--- config.mk ---
export PLATFORM = asap7
export DESIGN_NAME = pc_select_unit
export DESIGN_NICKNAME = d
export VERILOG_FILES = /design/src/rtl/pc_select_unit.sv
export SDC_FILE = /design/constraint.sdc
export NUM_CORES = 1
export LEC_CHECK = 0
export BUFFER_PORTS_ARGS = -buffer_cell BUFx2_ASAP7_75t_R
export CORE_MARGIN = 1
export CORE_UTILIZATION = 45
export CORNER = BC
export DETAILED_ROUTE_END_ITERATION = 12
export PLACE_DENSITY = 0.8
export RECOVER_POWER = 100
export SLEW_MARGIN = 10
export SYNTH_ARGS = -nofsm -noshare
export SYNTH_HDL_FRONTEND = slang
export SYNTH_SLANG_ARGS = --single-unit
export TNS_END_PERCENT = 5
--- constraint.sdc ---
# times in ps, capacitances in fF
create_clock -name clk -period 240 [get_ports clk]
set_input_delay 0 -clock clk [delete_from_list [all_inputs] [get_ports clk]]
set_output_delay 0 -clock clk [all_outputs]
set_load 1 [all_outputs]
--- src/rtl/pc_select_unit.sv ---
// Program counter and next-PC selector: sequential fetch, branch, jr/jalr and J-type redirects,
// plus IF flush strobe, sticky misaligned-jr flag and a saturating redirect counter.
module pc_select_unit #(
  parameter int unsigned       ADDR_W   = 32,
  parameter logic [ADDR_W-1:0] RESET_PC = '0,
  parameter int unsigned       CNT_W    = 16
) (
  input  logic              clk,
  input  logic              rst,
  input  logic              PCWrite,
  input  logic [1:0]        JumpOP,
  input  logic [ADDR_W-1:0] BranchAddr,
  input  logic [ADDR_W-1:0] JrAddr,
  input  logic [25:0]       JumpIndex,
  input  logic [ADDR_W-1:0] ID_PC4,
  output logic [ADDR_W-1:0] PCout,
  output logic [ADDR_W-1:0] PC4out,
  output logic              IF_Flush,
  output logic              AddrErr,
  output logic [CNT_W-1:0]  RedirectCnt
);

  typedef enum logic [1:0] {
    JSEQ = 2'b00,
    JBR  = 2'b01,
    JREG = 2'b10,
    JJMP = 2'b11
  } jumpOp_e;

  jumpOp_e          op;
  logic             redirect;
  logic             misaligned;
  logic [ADDR_W-1:0] jTarget;
  logic [ADDR_W-1:0] target;
  logic [ADDR_W-1:0] nextPc;
  logic             unusedPc4Low;

  assign op         = jumpOp_e'(JumpOP);
  assign redirect   = (op != JSEQ);
  assign misaligned = (op == JREG) && (JrAddr[1:0] != 2'b00);
  assign IF_Flush   = redirect;
  assign PC4out     = PCout + ADDR_W'(4);

  // J-type keeps the region bits of the jump's own PC+4; only meaningful above bit 27.
  if (ADDR_W > 28) begin : gRegion
    assign jTarget = {ID_PC4[ADDR_W-1:28], JumpIndex, 2'b00};
  end else begin : gNoRegion
    assign jTarget = {JumpIndex, 2'b00};
  end
  assign unusedPc4Low = ^ID_PC4[27:0];

  always_comb begin
    target = PC4out;
    case (op)
      JBR:     target = BranchAddr;
      JREG:    target = {JrAddr[ADDR_W-1:2], 2'b00};
      JJMP:    target = jTarget;
      default: target = PC4out;
    endcase
  end

  // A redirect wins over a load-use stall; the stalled fetch is squashed by IF_Flush.
  always_comb begin
    nextPc = PCout;
    if (redirect)     nextPc = target;
    else if (PCWrite) nextPc = PC4out;
  end

  always_ff @(posedge clk or negedge rst) begin
    if (!rst) begin
      PCout       <= RESET_PC;
      AddrErr     <= 1'b0;
      RedirectCnt <= '0;
    end else begin
      PCout <= nextPc;
      if (misaligned) AddrErr <= 1'b1;
      if (redirect && (RedirectCnt != '1)) RedirectCnt <= RedirectCnt + CNT_W'(1);
    end
  end

endmodule

**Word-level counts from Yosys, hierarchy flattened**

Cells that the tools add are included.

- $add $sub $neg: 2
- Multipliers: 0
- Div/mod/pow operators: 0
- Order comparisons: 0
- Equality and inequality tests: 4
- Shift operators: 0
- Mux-type cells: 3
- Bitwise gates (word level): 0
- Reduce and logical (&&, ||, !) cells: 5

Operators with widths:

| cell | number |
|---|---|
| 32-bit case mux with 3 select lines | 1 |
| 32-bit two-way mux | 2 |
| 32-bit by 3-bit adder with 32-bit output (second input constant) | 1 |
| 16-bit by 1-bit adder with 16-bit output (second input constant) | 1 |
| 16-bit inequality test (second input constant) | 1 |
| 2-bit nonzero test | 3 |
| 2-bit == test (second input constant) | 2 |
| 2-bit by 1-bit == test with 1-bit output (second input constant) | 1 |
| 1-bit logical AND | 2 |

- Bits in registers: 49
- Latch bits: 0
- Memory bits (writable): 0
- ROM bits: 0
- Logic and storage cells: 17
- Memories kept: 0

**Logic depth before layout (Yosys ltp)**

Gate-level depths: netlist (run 1).

- Depth after elaboration: 3
- Mapped depth: 7
- Gate-level depth less buffers: 5

**Worst setup path after synthesis (run 1)**

OpenSTA, ideal clock, no wires.

- Kind: reg-to-reg
- Start: register PCout[2]
- End: register PCout[28]
- Library setup time: 14.6 ps
- Arrival time: 217.4 ps
- Path slack: 8.0 ps
- Cell stages (with the launch flop): 8
- Clock period less this slack: 232.0 ps
- Cells stage by stage: DFFASRHQNx1 -> BUFx3 -> OR5x1 -> BUFx6f -> OR4x2 -> OR4x1 -> NAND2x1 -> AO21x2

- Cells in the longest elaborated chain, start to end: 3

Ends and longest elaborated chain:

| element | RTL line | text |
|---|---|---|
| start, declared | 16 | `output logic [ADDR_W-1:0] PCout,` |
| start signal, assigned | 75 | `PCout <= nextPc;` |
| 32-bit by 3-bit adder with 32-bit output (*) | 42 | `assign PC4out = PCout + ADDR_W'(4);` |
| 32-bit case mux with 3 select lines or 32-bit two-way mux (tied branches) | 54, 66 |  |
| 32-bit two-way mux (*) | 65 | `if (redirect) nextPc = target;` |

Mark *: on every way between the ends. The rest lies on a longest branch, timed or not. The select of a mux whose other input is x is not followed.
A chain may end at the register's enable or synchronous reset.

**Worst setup path in the final report (run 1)**

- Start: register PCout[6]
- End: output port PC4out[22]

- Cells in the longest elaborated chain, start to end: 1

Ends and longest elaborated chain:

| element | RTL line | text |
|---|---|---|
| 32-bit by 3-bit adder with 32-bit output | 42 |  |
| end, declared | 17 | `output logic [ADDR_W-1:0] PC4out,` |

No other way between the ends.

==> results.py, run 1 <==
metrics = {
    "setup_path": {
        "worst-path-max-fanout": 8,
        "end_kind": "output pin",
        "required_ps": 240,
        "critPathKind": "reg2out",
        "cp.arrival_ps": 253,
        "start_kind": "flip-flop",
    },
    "floorplanning": {
        "start_util_pct": 45.60,
        "die_h_um": 13.44,
        "dieArea_um2": 180.7,
        "io_pins": 209,
        "core_um2": 129.2,
        "dieWidth_um": 13.44,
        "rows": 42,
    },
    "power_and_ir_drop": {
        "swShare_pct": 35.31,
        "internal_power_mw": 0.7812,
        "power_frac_seq_pct": 34.4,
        "vdd_drop_max_uv": 3937,
        "p_leak_nw": 46.73,
        "p_per_area_nw_per_um2": 14520,
        "power_switching_mw": 0.4265,
        "pwr-share-comb_pct": 50.6,
        "clkPwrFrac_pct": 14.9,
    },
    "placed_design": {
        "placed_cells": 778,
        "post-place-ws_ps": 14.21,
        "portBuffers": 180,
        "gp_congestion": 0.5828,
        "dp_hpwl_um": 1381,
        "dpl_cell_area_um2": 76.68,
    },
    "layout": {
        "area_growth_syn_to_layout_pct": 41.20,
        "antenna_cells": 0,
        "fin_cells": 862,
        "layout-drive-gt1-share_pct": 55.14,
        "fin_nets": 905,
        "final_area_um2": 83.19,
    },
    "timing": {
        "fin_skew_ps": 2.903,
        "worstMarginPinSlew_ps": 172.8,
        "worst_slack_ps": -13.24,
        "slew_viol_final": 0,
        "rsz0062_at_grt": "true",
        "min_period_over_period_pct": 105.5,
        "hold_viol": 0,
        "finalSetupViolCount": 13,
        "max_freq_mhz": 3949,
        "fin_crit_ps": 253.2,
        "holdWs_ps": 0.1389,
        "fin_setup_tns_ps": -117.2,
        "relSlewSlack_pct": 46.01,
    },
    "clock_tree": {
        "cts.sinks": 49,
        "clk_latency_ps": 43,
        "cts.path.max_buffers": 2,
        "ctsHtreeMaxLevel": 2,
        "clkSlewWorstSetupHoldPaths_ps": 20,
        "cts-buffers-inserted": 5,
        "cts_tree": "built",
        "cts_root_buffer": "BUFx4",
    },
    "detailed_routing": {
        "vias": 5849,
        "drt_iter0_drc": 146,
        "dr.pass1.iters": 4,
        "drt_wl_total_um": 1758,
        "drc": 0,
        "ant_nets": 0,
        "routed_via_density": 6.785,
        "wl_per_cell_um": 2.039,
    },
    "global_route": {
        "grt.overflow.total": 0,
        "grt_pass1_wl_um": 2743,
        "grt.total_usage_pct": 11.81,
        "grt_pass1_vias": 5727,
        "grt_max_degree": 50,
    },
    "synth": {
        "avgSynthCellArea_um2": 0.1256,
        "yosysUniqueCellTypes": 33,
        "yosys_warnings": 1,
        "synth_commonest_cells": "INVx1 (65), DFFASRHQNx1 (49), AO21x1 (47)",
        "synthesis.area_um2": 58.92,
        "seq_area_frac_synth_pct": 31.53,
        "synth_flop_cell": "DFFASRHQNx1",
        "synth_top_area_share_pct": 31.53,
        "synth_top_cell_by_area": "DFFASRHQNx1",
        "synth.most_common_cell": "INVx1",
        "synthesis.instances": 469,
        "synth_seq_cells": 49,
        "synth-async-reset-ratio_pct": 100.0,
        "ys_top_cells_by_area": "DFFASRHQNx1 (32%), XNOR2x2 (7.9%), AO21x1 (7.0%)",
    },
    "run_status": {
        "status": "finished with violations",
        "failed_checks": "negative setup slack",
    },
    "run": {
        "cap_violations": 0,
    },
    "hold_path": {
        "min_path_type": "in2reg",
    },
}
## area by class of cell
cell class	instances	area, um2
clock buffer	6	0.7436
tap	84	2.449
multi-input combinational	322	34.99
sequential	49	18.57
inverter	65	2.843
tie	49	2.143
clock inverter	1	0.07290
fill	656	46.01
timing repair buffer	286	21.37
## critical path, cell delays in order, from the launching register on
cell and delay [ps]:
DFFASRHQNx1 45, OR5x1 41, OR4x2 44, BUFx6f 20
OR3x1 22, XNOR2x2 22, BUFx3 12
## registers in the layout, indices dropped and copies added, names as in the netlist
signal / flops
PCout: 32
RedirectCnt: 16
AddrErr: 1
## layout by cell type, fill, tap and decap left out, drive strengths merged, types with 8 or more instances in the layout
master	n
BUF	292
INV	66
DFFASRHQN	49
TIEHI	49
AO21	49
AND2	31
XNOR2	30
OR2	25
OR3	25
OA211	20
OR4	19
AOI21	15
NOR2	13
NAND2	13
OA21	13
OAI21	11
AO22	8
OA22	8
OAI22	8
## logic make-up after synthesis
group | after synthesis | synth area share (%)
flops | 49 | 31.53
xor+xnor | 32 | 8.735
compound gates | 146 | 27.94
simple gates | 144 | 22.64
other cells | 1 | 0.07424
buf+inv | 97 | 9.082
## repair_timing
item	CTS	global route
endpoints found under the hold margin	78	3
hold buffers	69	1
pin swaps	17	5
setup endpoints to repair	17	17
setup buffers	6	1
gates resized for setup	11	4
## worst paths after layout
| check | startpoint | to | slack, ps | cells past startpoint |
|---|---|---|---|---|
| worst max-delay path | PCout[6]$_DFFE_PN0P_ | PC4out[22] | -13 | 6 |
| worst min-delay path | JrAddr[7] | PCout[7]$_DFFE_PN0P_ | 0.1 | 4 |
| worst max register to register | PCout[6]$_DFFE_PN0P_ | PCout[15]$_DFFE_PN0P_ | 5 | 8 |
| worst min register to register | RedirectCnt[15]$_DFFE_PN0P_ | RedirectCnt[15]$_DFFE_PN0P_ | 39 | 1 |
| max in group asynchronous | rst | PCout[23]$_DFFE_PN0P_ | 196 | 3 |
| min in group asynchronous | rst | RedirectCnt[1]$_DFFE_PN0P_ | 5 | 3 |
## metrics by stage
stage                     total power, mW  utilization (%)
after global placement             0.9970            59.34
after detailed placement            1.006            59.34
final                               1.208            64.39
after global routing                1.248            64.39
after floorplan                    0.7972                -
after CTS                           1.214            64.44
## layer usage
layer,wire length [um],vias up,global-route usage [%]
M3,865,523,25.24
M1,-,2187,-
M4,255,97,5.503
M2,565,3042,23.87
M7,0,-,0
M5,72,0,2.807
M6,0,0,0
## power by group through the flow
stage          Combinational, mW  Sequential, mW  Clock, mW
3_5_place_dp               0.581           0.425          0
4_1_cts                    0.617           0.416      0.181
5_1_grt                    0.638           0.420      0.190
3_3_place_gp               0.576           0.421          0
2_1_floorplan              0.369           0.428          0
6_report                   0.612           0.416      0.180
(Power assumes the default switching activity.)
==> run 2, diff against run 1 <==
- GPL_TIMING_DRIVEN: not set -> 1
- SETUP_SLACK_MARGIN: not set -> 50.0
==> results.py, run 2 (synthesis results as in run 1) <==
metrics = {
    "setup_path": {
        "start_kind": "flip-flop",
        "crit_chain": "OR5x1, OR4x1, BUFx3, OR3x2, XNOR2x2, BUFx3",
        "critPathKind": "reg2out",
        "rrSetupSlack_ps": 19,
        "end_kind": "output pin",
        "required_ps": 240,
        "r2r_cells": 6,
        "cp.arrival_ps": 256,
        "rr_startpoint": "PCout[6]$_DFFE_PN0P_",
        "path_common_cell": "BUFx3",
        "cp_slowest_cell": "DFFASRHQNx1",
        "r2r-end": "PCout[20]$_DFFE_PN0P_",
        "worst_path_largest_cell_delay_ps": 46,
        "worst-path-max-fanout": 5,
    },
    "clock_tree": {
        "clk_latency_ps": 46,
        "cts.path.max_buffers": 2,
        "ctsHtreeMaxLevel": 2,
        "cts-buffers-inserted": 5,
        "cts_tree": "built",
        "clkSlewWorstSetupHoldPaths_ps": 23,
        "cts_root_buffer": "BUFx4",
        "cts.sinks": 49,
    },
    "timing": {
        "worstMarginPinSlew_ps": 172.6,
        "fin_skew_ps": 4.177,
        "fin_setup_tns_ps": -135.6,
        "relSlewSlack_pct": 46.06,
        "min_period_over_period_pct": 106.8,
        "max_freq_mhz": 3902,
        "hold_viol": 0,
        "fin_crit_ps": 256.3,
        "slew_viol_final": 0,
        "worst_slack_ps": -16.26,
        "finalSetupViolCount": 15,
        "rsz0062_at_grt": "true",
    },
    "power_and_ir_drop": {
        "vdd_drop_max_uv": 4432,
        "total_power_mw": 1.205,
        "p_per_area_nw_per_um2": 14270,
        "p_leak_nw": 47.45,
    },
    "run": {
        "cap_violations": 0,
    },
    "floorplanning": {
        "dieArea_um2": 180.7,
        "io_pins": 209,
        "core_um2": 129.2,
        "dieWidth_um": 13.44,
        "die_h_um": 13.44,
        "rows": 42,
        "start_util_pct": 45.60,
    },
    "run_status": {
        "status": "finished with violations",
        "failed_checks": "negative setup slack",
    },
    "global_route": {
        "grt_pass1_wl_um": 2846,
        "grt.overflow.total": 0,
        "grt.total_usage_pct": 12.46,
        "grt_pass1_vias": 5648,
        "grt_max_degree": 49,
    },
    "placed_design": {
        "dp_hpwl_um": 1389,
        "gp_congestion": 0.5847,
        "placed_cells": 779,
        "portBuffers": 180,
    },
    "layout": {
        "area_growth_syn_to_layout_pct": 43.26,
        "regMostFlops": "PCout",
        "antenna_cells": 0,
        "final_util_pct": 65.32,
        "fin_nets": 921,
        "layout-drive-gt1-share_pct": 56.23,
        "final_common_cell": "BUFx2",
        "reg.largest.list": "PCout x32, RedirectCnt x16, AddrErr x1",
        "fin_cells": 879,
        "largest_register_ffs": 32,
        "layout_common_cells": "BUFx2 (274), INVx1 (65), DFFASRHQNx1 (49), TIEHIx1 (49), AO21x1 (47)",
    },
    "detailed_routing": {
        "routed_via_density": 6.843,
        "vias": 6015,
        "drc": 0,
        "drt_wl_total_um": 1856,
        "ant_nets": 0,
        "wl_per_cell_um": 2.111,
        "drt_iter0_drc": 134,
        "dr.pass1.iters": 4,
    },
    "hold_path": {
        "hold-path-cell-count": 5,
        "min_from": "JumpIndex[16]",
        "worst_hold_path.endpoint": "PCout[18]$_DFFE_PN0P_",
        "min_path_type": "in2reg",
    },
}
## run 2: changes by cell type in the layout (fill, tap and decap cells not counted), sizes merged
cell | before | now
BUF | 292 | 308
INV | 66 | 67
## run 2: final cells by class
| class | instances | area [um2] |
|---|---|---|
| fillers | 661 | 44.80 |
| flip-flops and latches | 49 | 18.57 |
| repair buffers | 302 | 22.58 |
| well taps | 84 | 2.449 |
| clock buffers | 6 | 0.5832 |
| multi-input cells | 322 | 35.05 |
| tie cells | 49 | 2.143 |
| inverters | 65 | 2.843 |
| clock inverters | 2 | 0.1750 |
## run 2: through the flow
step / worst slack, ps / hold slack, ps / area [um2]
2_1_floorplan: 7.981 / -16.90 / 61.02
3_3_place_gp: 23.15 / 17.57 / 76.76
3_5_place_dp: 21.53 / 18.02 / 76.76
4_1_cts: -17.32 / 0.04283 / 84.42
5_1_grt: -21.93 / 0.5071 / 84.40
6_report: -16.26 / 0.3033 / 84.40
## run 2: routing by layer
metal / vias to the layer above / wire (um) / part of all wire, % / global-route usage, %
M6: 0 / 0 / 0 / 0
M7: - / 0 / 0 / 0
M5: 2 / 88 / 4.7 / 4.153
M3: 598 / 913 / 49 / 25.58
M2: 3076 / 565 / 30 / 24.86
M1: 2220 / - / - / -
M4: 119 / 289 / 16 / 6.346
## run 2: where the power goes
part           switching [mW]  total, mW  internal (mW)
registers              0.0609      0.416          0.355
clock network           0.109      0.170         0.0611
logic                   0.269      0.619          0.351
total                   0.438       1.20          0.766
## run 2: critical path, delay by kind of cell, from the launching register on
family	cells	cell delay (ps)
simple gates	3	105
buf+inv	2	33
flops	1	46
xor+xnor	1	24
## run 2: worst max path at each step
stage / from / end / slack [ps]
after global placement: PCout[5]$_DFFE_PN0P_ / PC4out[28] / 23
after detailed placement: PCout[5]$_DFFE_PN0P_ / PCout[12]$_DFFE_PN0P_ / 22
after floorplan: PCout[2]$_DFFE_PN0P_ / PCout[28]$_DFFE_PN0P_ / 8
final: PCout[6]$_DFFE_PN0P_ / PC4out[31] / -16
after global routing: PCout[6]$_DFFE_PN0P_ / PC4out[28] / -22
after CTS: PCout[2]$_DFFE_PN0P_ / PC4out[28] / -17
## run 2: repair_timing
action | CTS | global route
endpoints found under the setup margin | 56 | 59
hold buffers | 83 | 1
setup buffers | 6 | 2
pin swaps | 51 | 43
hold endpoints to repair | 79 | 1
resized for setup | 17 | 3
==> run 3, diff against run 2 <==
- REMOVE_ABC_BUFFERS: not set -> 1
==> results.py, run 3 (synthesis results as in run 1) <==
metrics = {
    "power_and_ir_drop": {
        "clkPwrFrac_pct": 14.9,
        "power_frac_seq_pct": 34.2,
        "power_switching_mw": 0.4325,
        "vdd_drop_max_uv": 4766,
        "p_per_area_nw_per_um2": 14440,
        "p_leak_nw": 47.29,
        "swShare_pct": 35.61,
        "pwr-share-comb_pct": 50.9,
        "internal_power_mw": 0.7818,
    },
    "detailed_routing": {
        "vias": 6025,
        "dr.pass1.iters": 4,
        "routed_via_density": 6.894,
        "drc": 0,
        "wl_m4_um": 254,
        "drt_iter0_drc": 115,
        "drt_wl_total_um": 1778,
        "m2_length_um": 550,
        "ant_nets": 0,
        "wl_per_cell_um": 2.034,
        "wl_m3_um": 892,
    },
    "timing": {
        "finalSetupViolCount": 18,
        "min_period_over_period_pct": 108.2,
        "fin_setup_tns_ps": -180.9,
        "max_freq_mhz": 3852,
        "fin_crit_ps": 259.6,
        "fin_skew_ps": 4.669,
        "holdWs_ps": 0.2809,
        "hold_viol": 0,
        "slew_viol_final": 0,
        "worstMarginPinSlew_ps": 162.7,
        "relSlewSlack_pct": 49.15,
        "rsz0062_at_grt": "true",
        "worst_slack_ps": -19.63,
    },
    "floorplanning": {
        "die_h_um": 13.44,
        "dieArea_um2": 180.7,
        "dieWidth_um": 13.44,
        "io_pins": 209,
        "rows": 42,
        "core_um2": 129.2,
        "start_util_pct": 45.60,
    },
    "global_route": {
        "grt.overflow.total": 0,
        "grt_max_degree": 50,
        "grt_pass1_vias": 5788,
        "grt.total_usage_pct": 11.91,
        "grt_pass1_wl_um": 2761,
    },
    "clock_tree": {
        "cts-buffers-inserted": 5,
        "clkSlewWorstSetupHoldPaths_ps": 24,
        "cts_tree": "built",
        "clk_latency_ps": 45,
        "cts.sinks": 49,
        "cts_root_buffer": "BUFx4",
        "ctsHtreeMaxLevel": 2,
        "cts.path.max_buffers": 2,
    },
    "layout": {
        "largest_register_ffs": 32,
        "antenna_cells": 0,
        "nFillCells": 677,
        "fin_nets": 916,
        "reg.largest.list": "PCout x32, RedirectCnt x16, AddrErr x1",
        "regMostFlops": "PCout",
        "layout_common_cells": "BUFx2 (274), INVx1 (65), DFFASRHQNx1 (49), TIEHIx1 (49), AO21x1 (47)",
        "layout-drive-gt1-share_pct": 55.82,
        "final_common_cell": "BUFx2",
        "area_growth_syn_to_layout_pct": 42.76,
        "final_util_pct": 65.10,
        "fin_cells": 874,
    },
    "setup_path": {
        "worst-path-max-fanout": 9,
        "worst_path_largest_cell_delay_ps": 45,
        "end_kind": "output pin",
        "crit_chain": "OR5x1, OR4x2, BUFx3, OR3x1, XNOR2x2, BUFx2",
        "critPathKind": "reg2out",
        "cp_slowest_cell": "DFFASRHQNx1",
        "required_ps": 240,
        "rrSetupSlack_ps": 12,
        "cp.arrival_ps": 260,
        "start_kind": "flip-flop",
    },
    "run_status": {
        "failed_checks": "negative setup slack",
        "status": "finished with violations",
    },
    "placed_design": {
        "portBuffers": 180,
        "placed_cells": 778,
        "dp_hpwl_um": 1305,
        "post-place-ws_ps": 11.95,
        "gp_congestion": 0.5810,
    },
    "hold_path": {
        "min_path_type": "in2reg",
    },
    "run": {
        "cap_violations": 0,
    },
}
[run 3: cell types whose count changed in the layout (fill, tap and decap cells not counted), sizes merged]
cell and change:
BUF -4, INV -1
[run 3: cell type report]
cell class | instances | area (um2) | area share, %
clock buffer | 7 | 0.7582 | 0.9014
clock inverter | 1 | 0.07290 | 0.08667
inverter | 65 | 2.843 | 3.380
multi-input combinational | 322 | 35.09 | 41.72
sequential | 49 | 18.57 | 22.08
tap | 84 | 2.449 | 2.912
tie | 49 | 2.143 | 2.548
timing repair buffer | 297 | 22.18 | 26.37
[run 3: critical path: cells and delay by family (launching register included)]
kind / cells / cell delay [ps]
xor gates and xnor gates: 1 / 22
buffers and inverters: 2 / 35
DFF: 1 / 45
and+or+nand+nor: 3 / 110
[run 3: worst paths after layout]
kind,to,cells after the start,start
setup / recovery,PC4out[22],6,PCout[6]$_DFFE_PN0P_
hold / removal,PCout[3]$_DFFE_PN0P_,5,JumpIndex[1]
setup reg to reg,PCout[15]$_DFFE_PN0P_,7,PCout[6]$_DFFE_PN0P_
hold reg to reg,RedirectCnt[15]$_DFFE_PN0P_,1,RedirectCnt[15]$_DFFE_PN0P_
max in group asynchronous,PCout[10]$_DFFE_PN0P_,2,rst
min in group asynchronous,RedirectCnt[10]$_DFFE_PN0P_,2,rst
[run 3: per-stage QoR]
stage | total power, mW | instance area [um2]
finish | 1.214 | 84.11
global route | 1.256 | 84.11
CTS | 1.220 | 84.58
detailed placement | 1.004 | 76.68
global placement | 0.9955 | 76.68
floorplan | 0.7774 | 58.51
[run 3: per-layer routing]
metal	track usage [%]	share of wire, %
M7	0	0
M6	0	0
M5	3.132	4.6
M4	4.948	14
M3	26.00	50
M2	23.69	31
[run 3: power groups by stage]
| stage | clock network (mW) | logic, mW | registers [mW] |
|---|---|---|---|
| after floorplan | 0 | 0.343 | 0.434 |
| after global placement | 0 | 0.574 | 0.421 |
| after detailed placement | 0 | 0.581 | 0.424 |
| after CTS | 0.181 | 0.624 | 0.416 |
| after global routing | 0.189 | 0.646 | 0.420 |
| final | 0.181 | 0.618 | 0.415 |
[run 3: repair_timing]
action | 4_1_cts | 5_1_grt
setup buffers | 10 | 0
hold buffers | 78 | 0
endpoints found under the hold margin | 78 | 0
gates resized for setup | 20 | 2
pin swaps | 47 | 35
endpoints found under the setup margin | 56 | 59
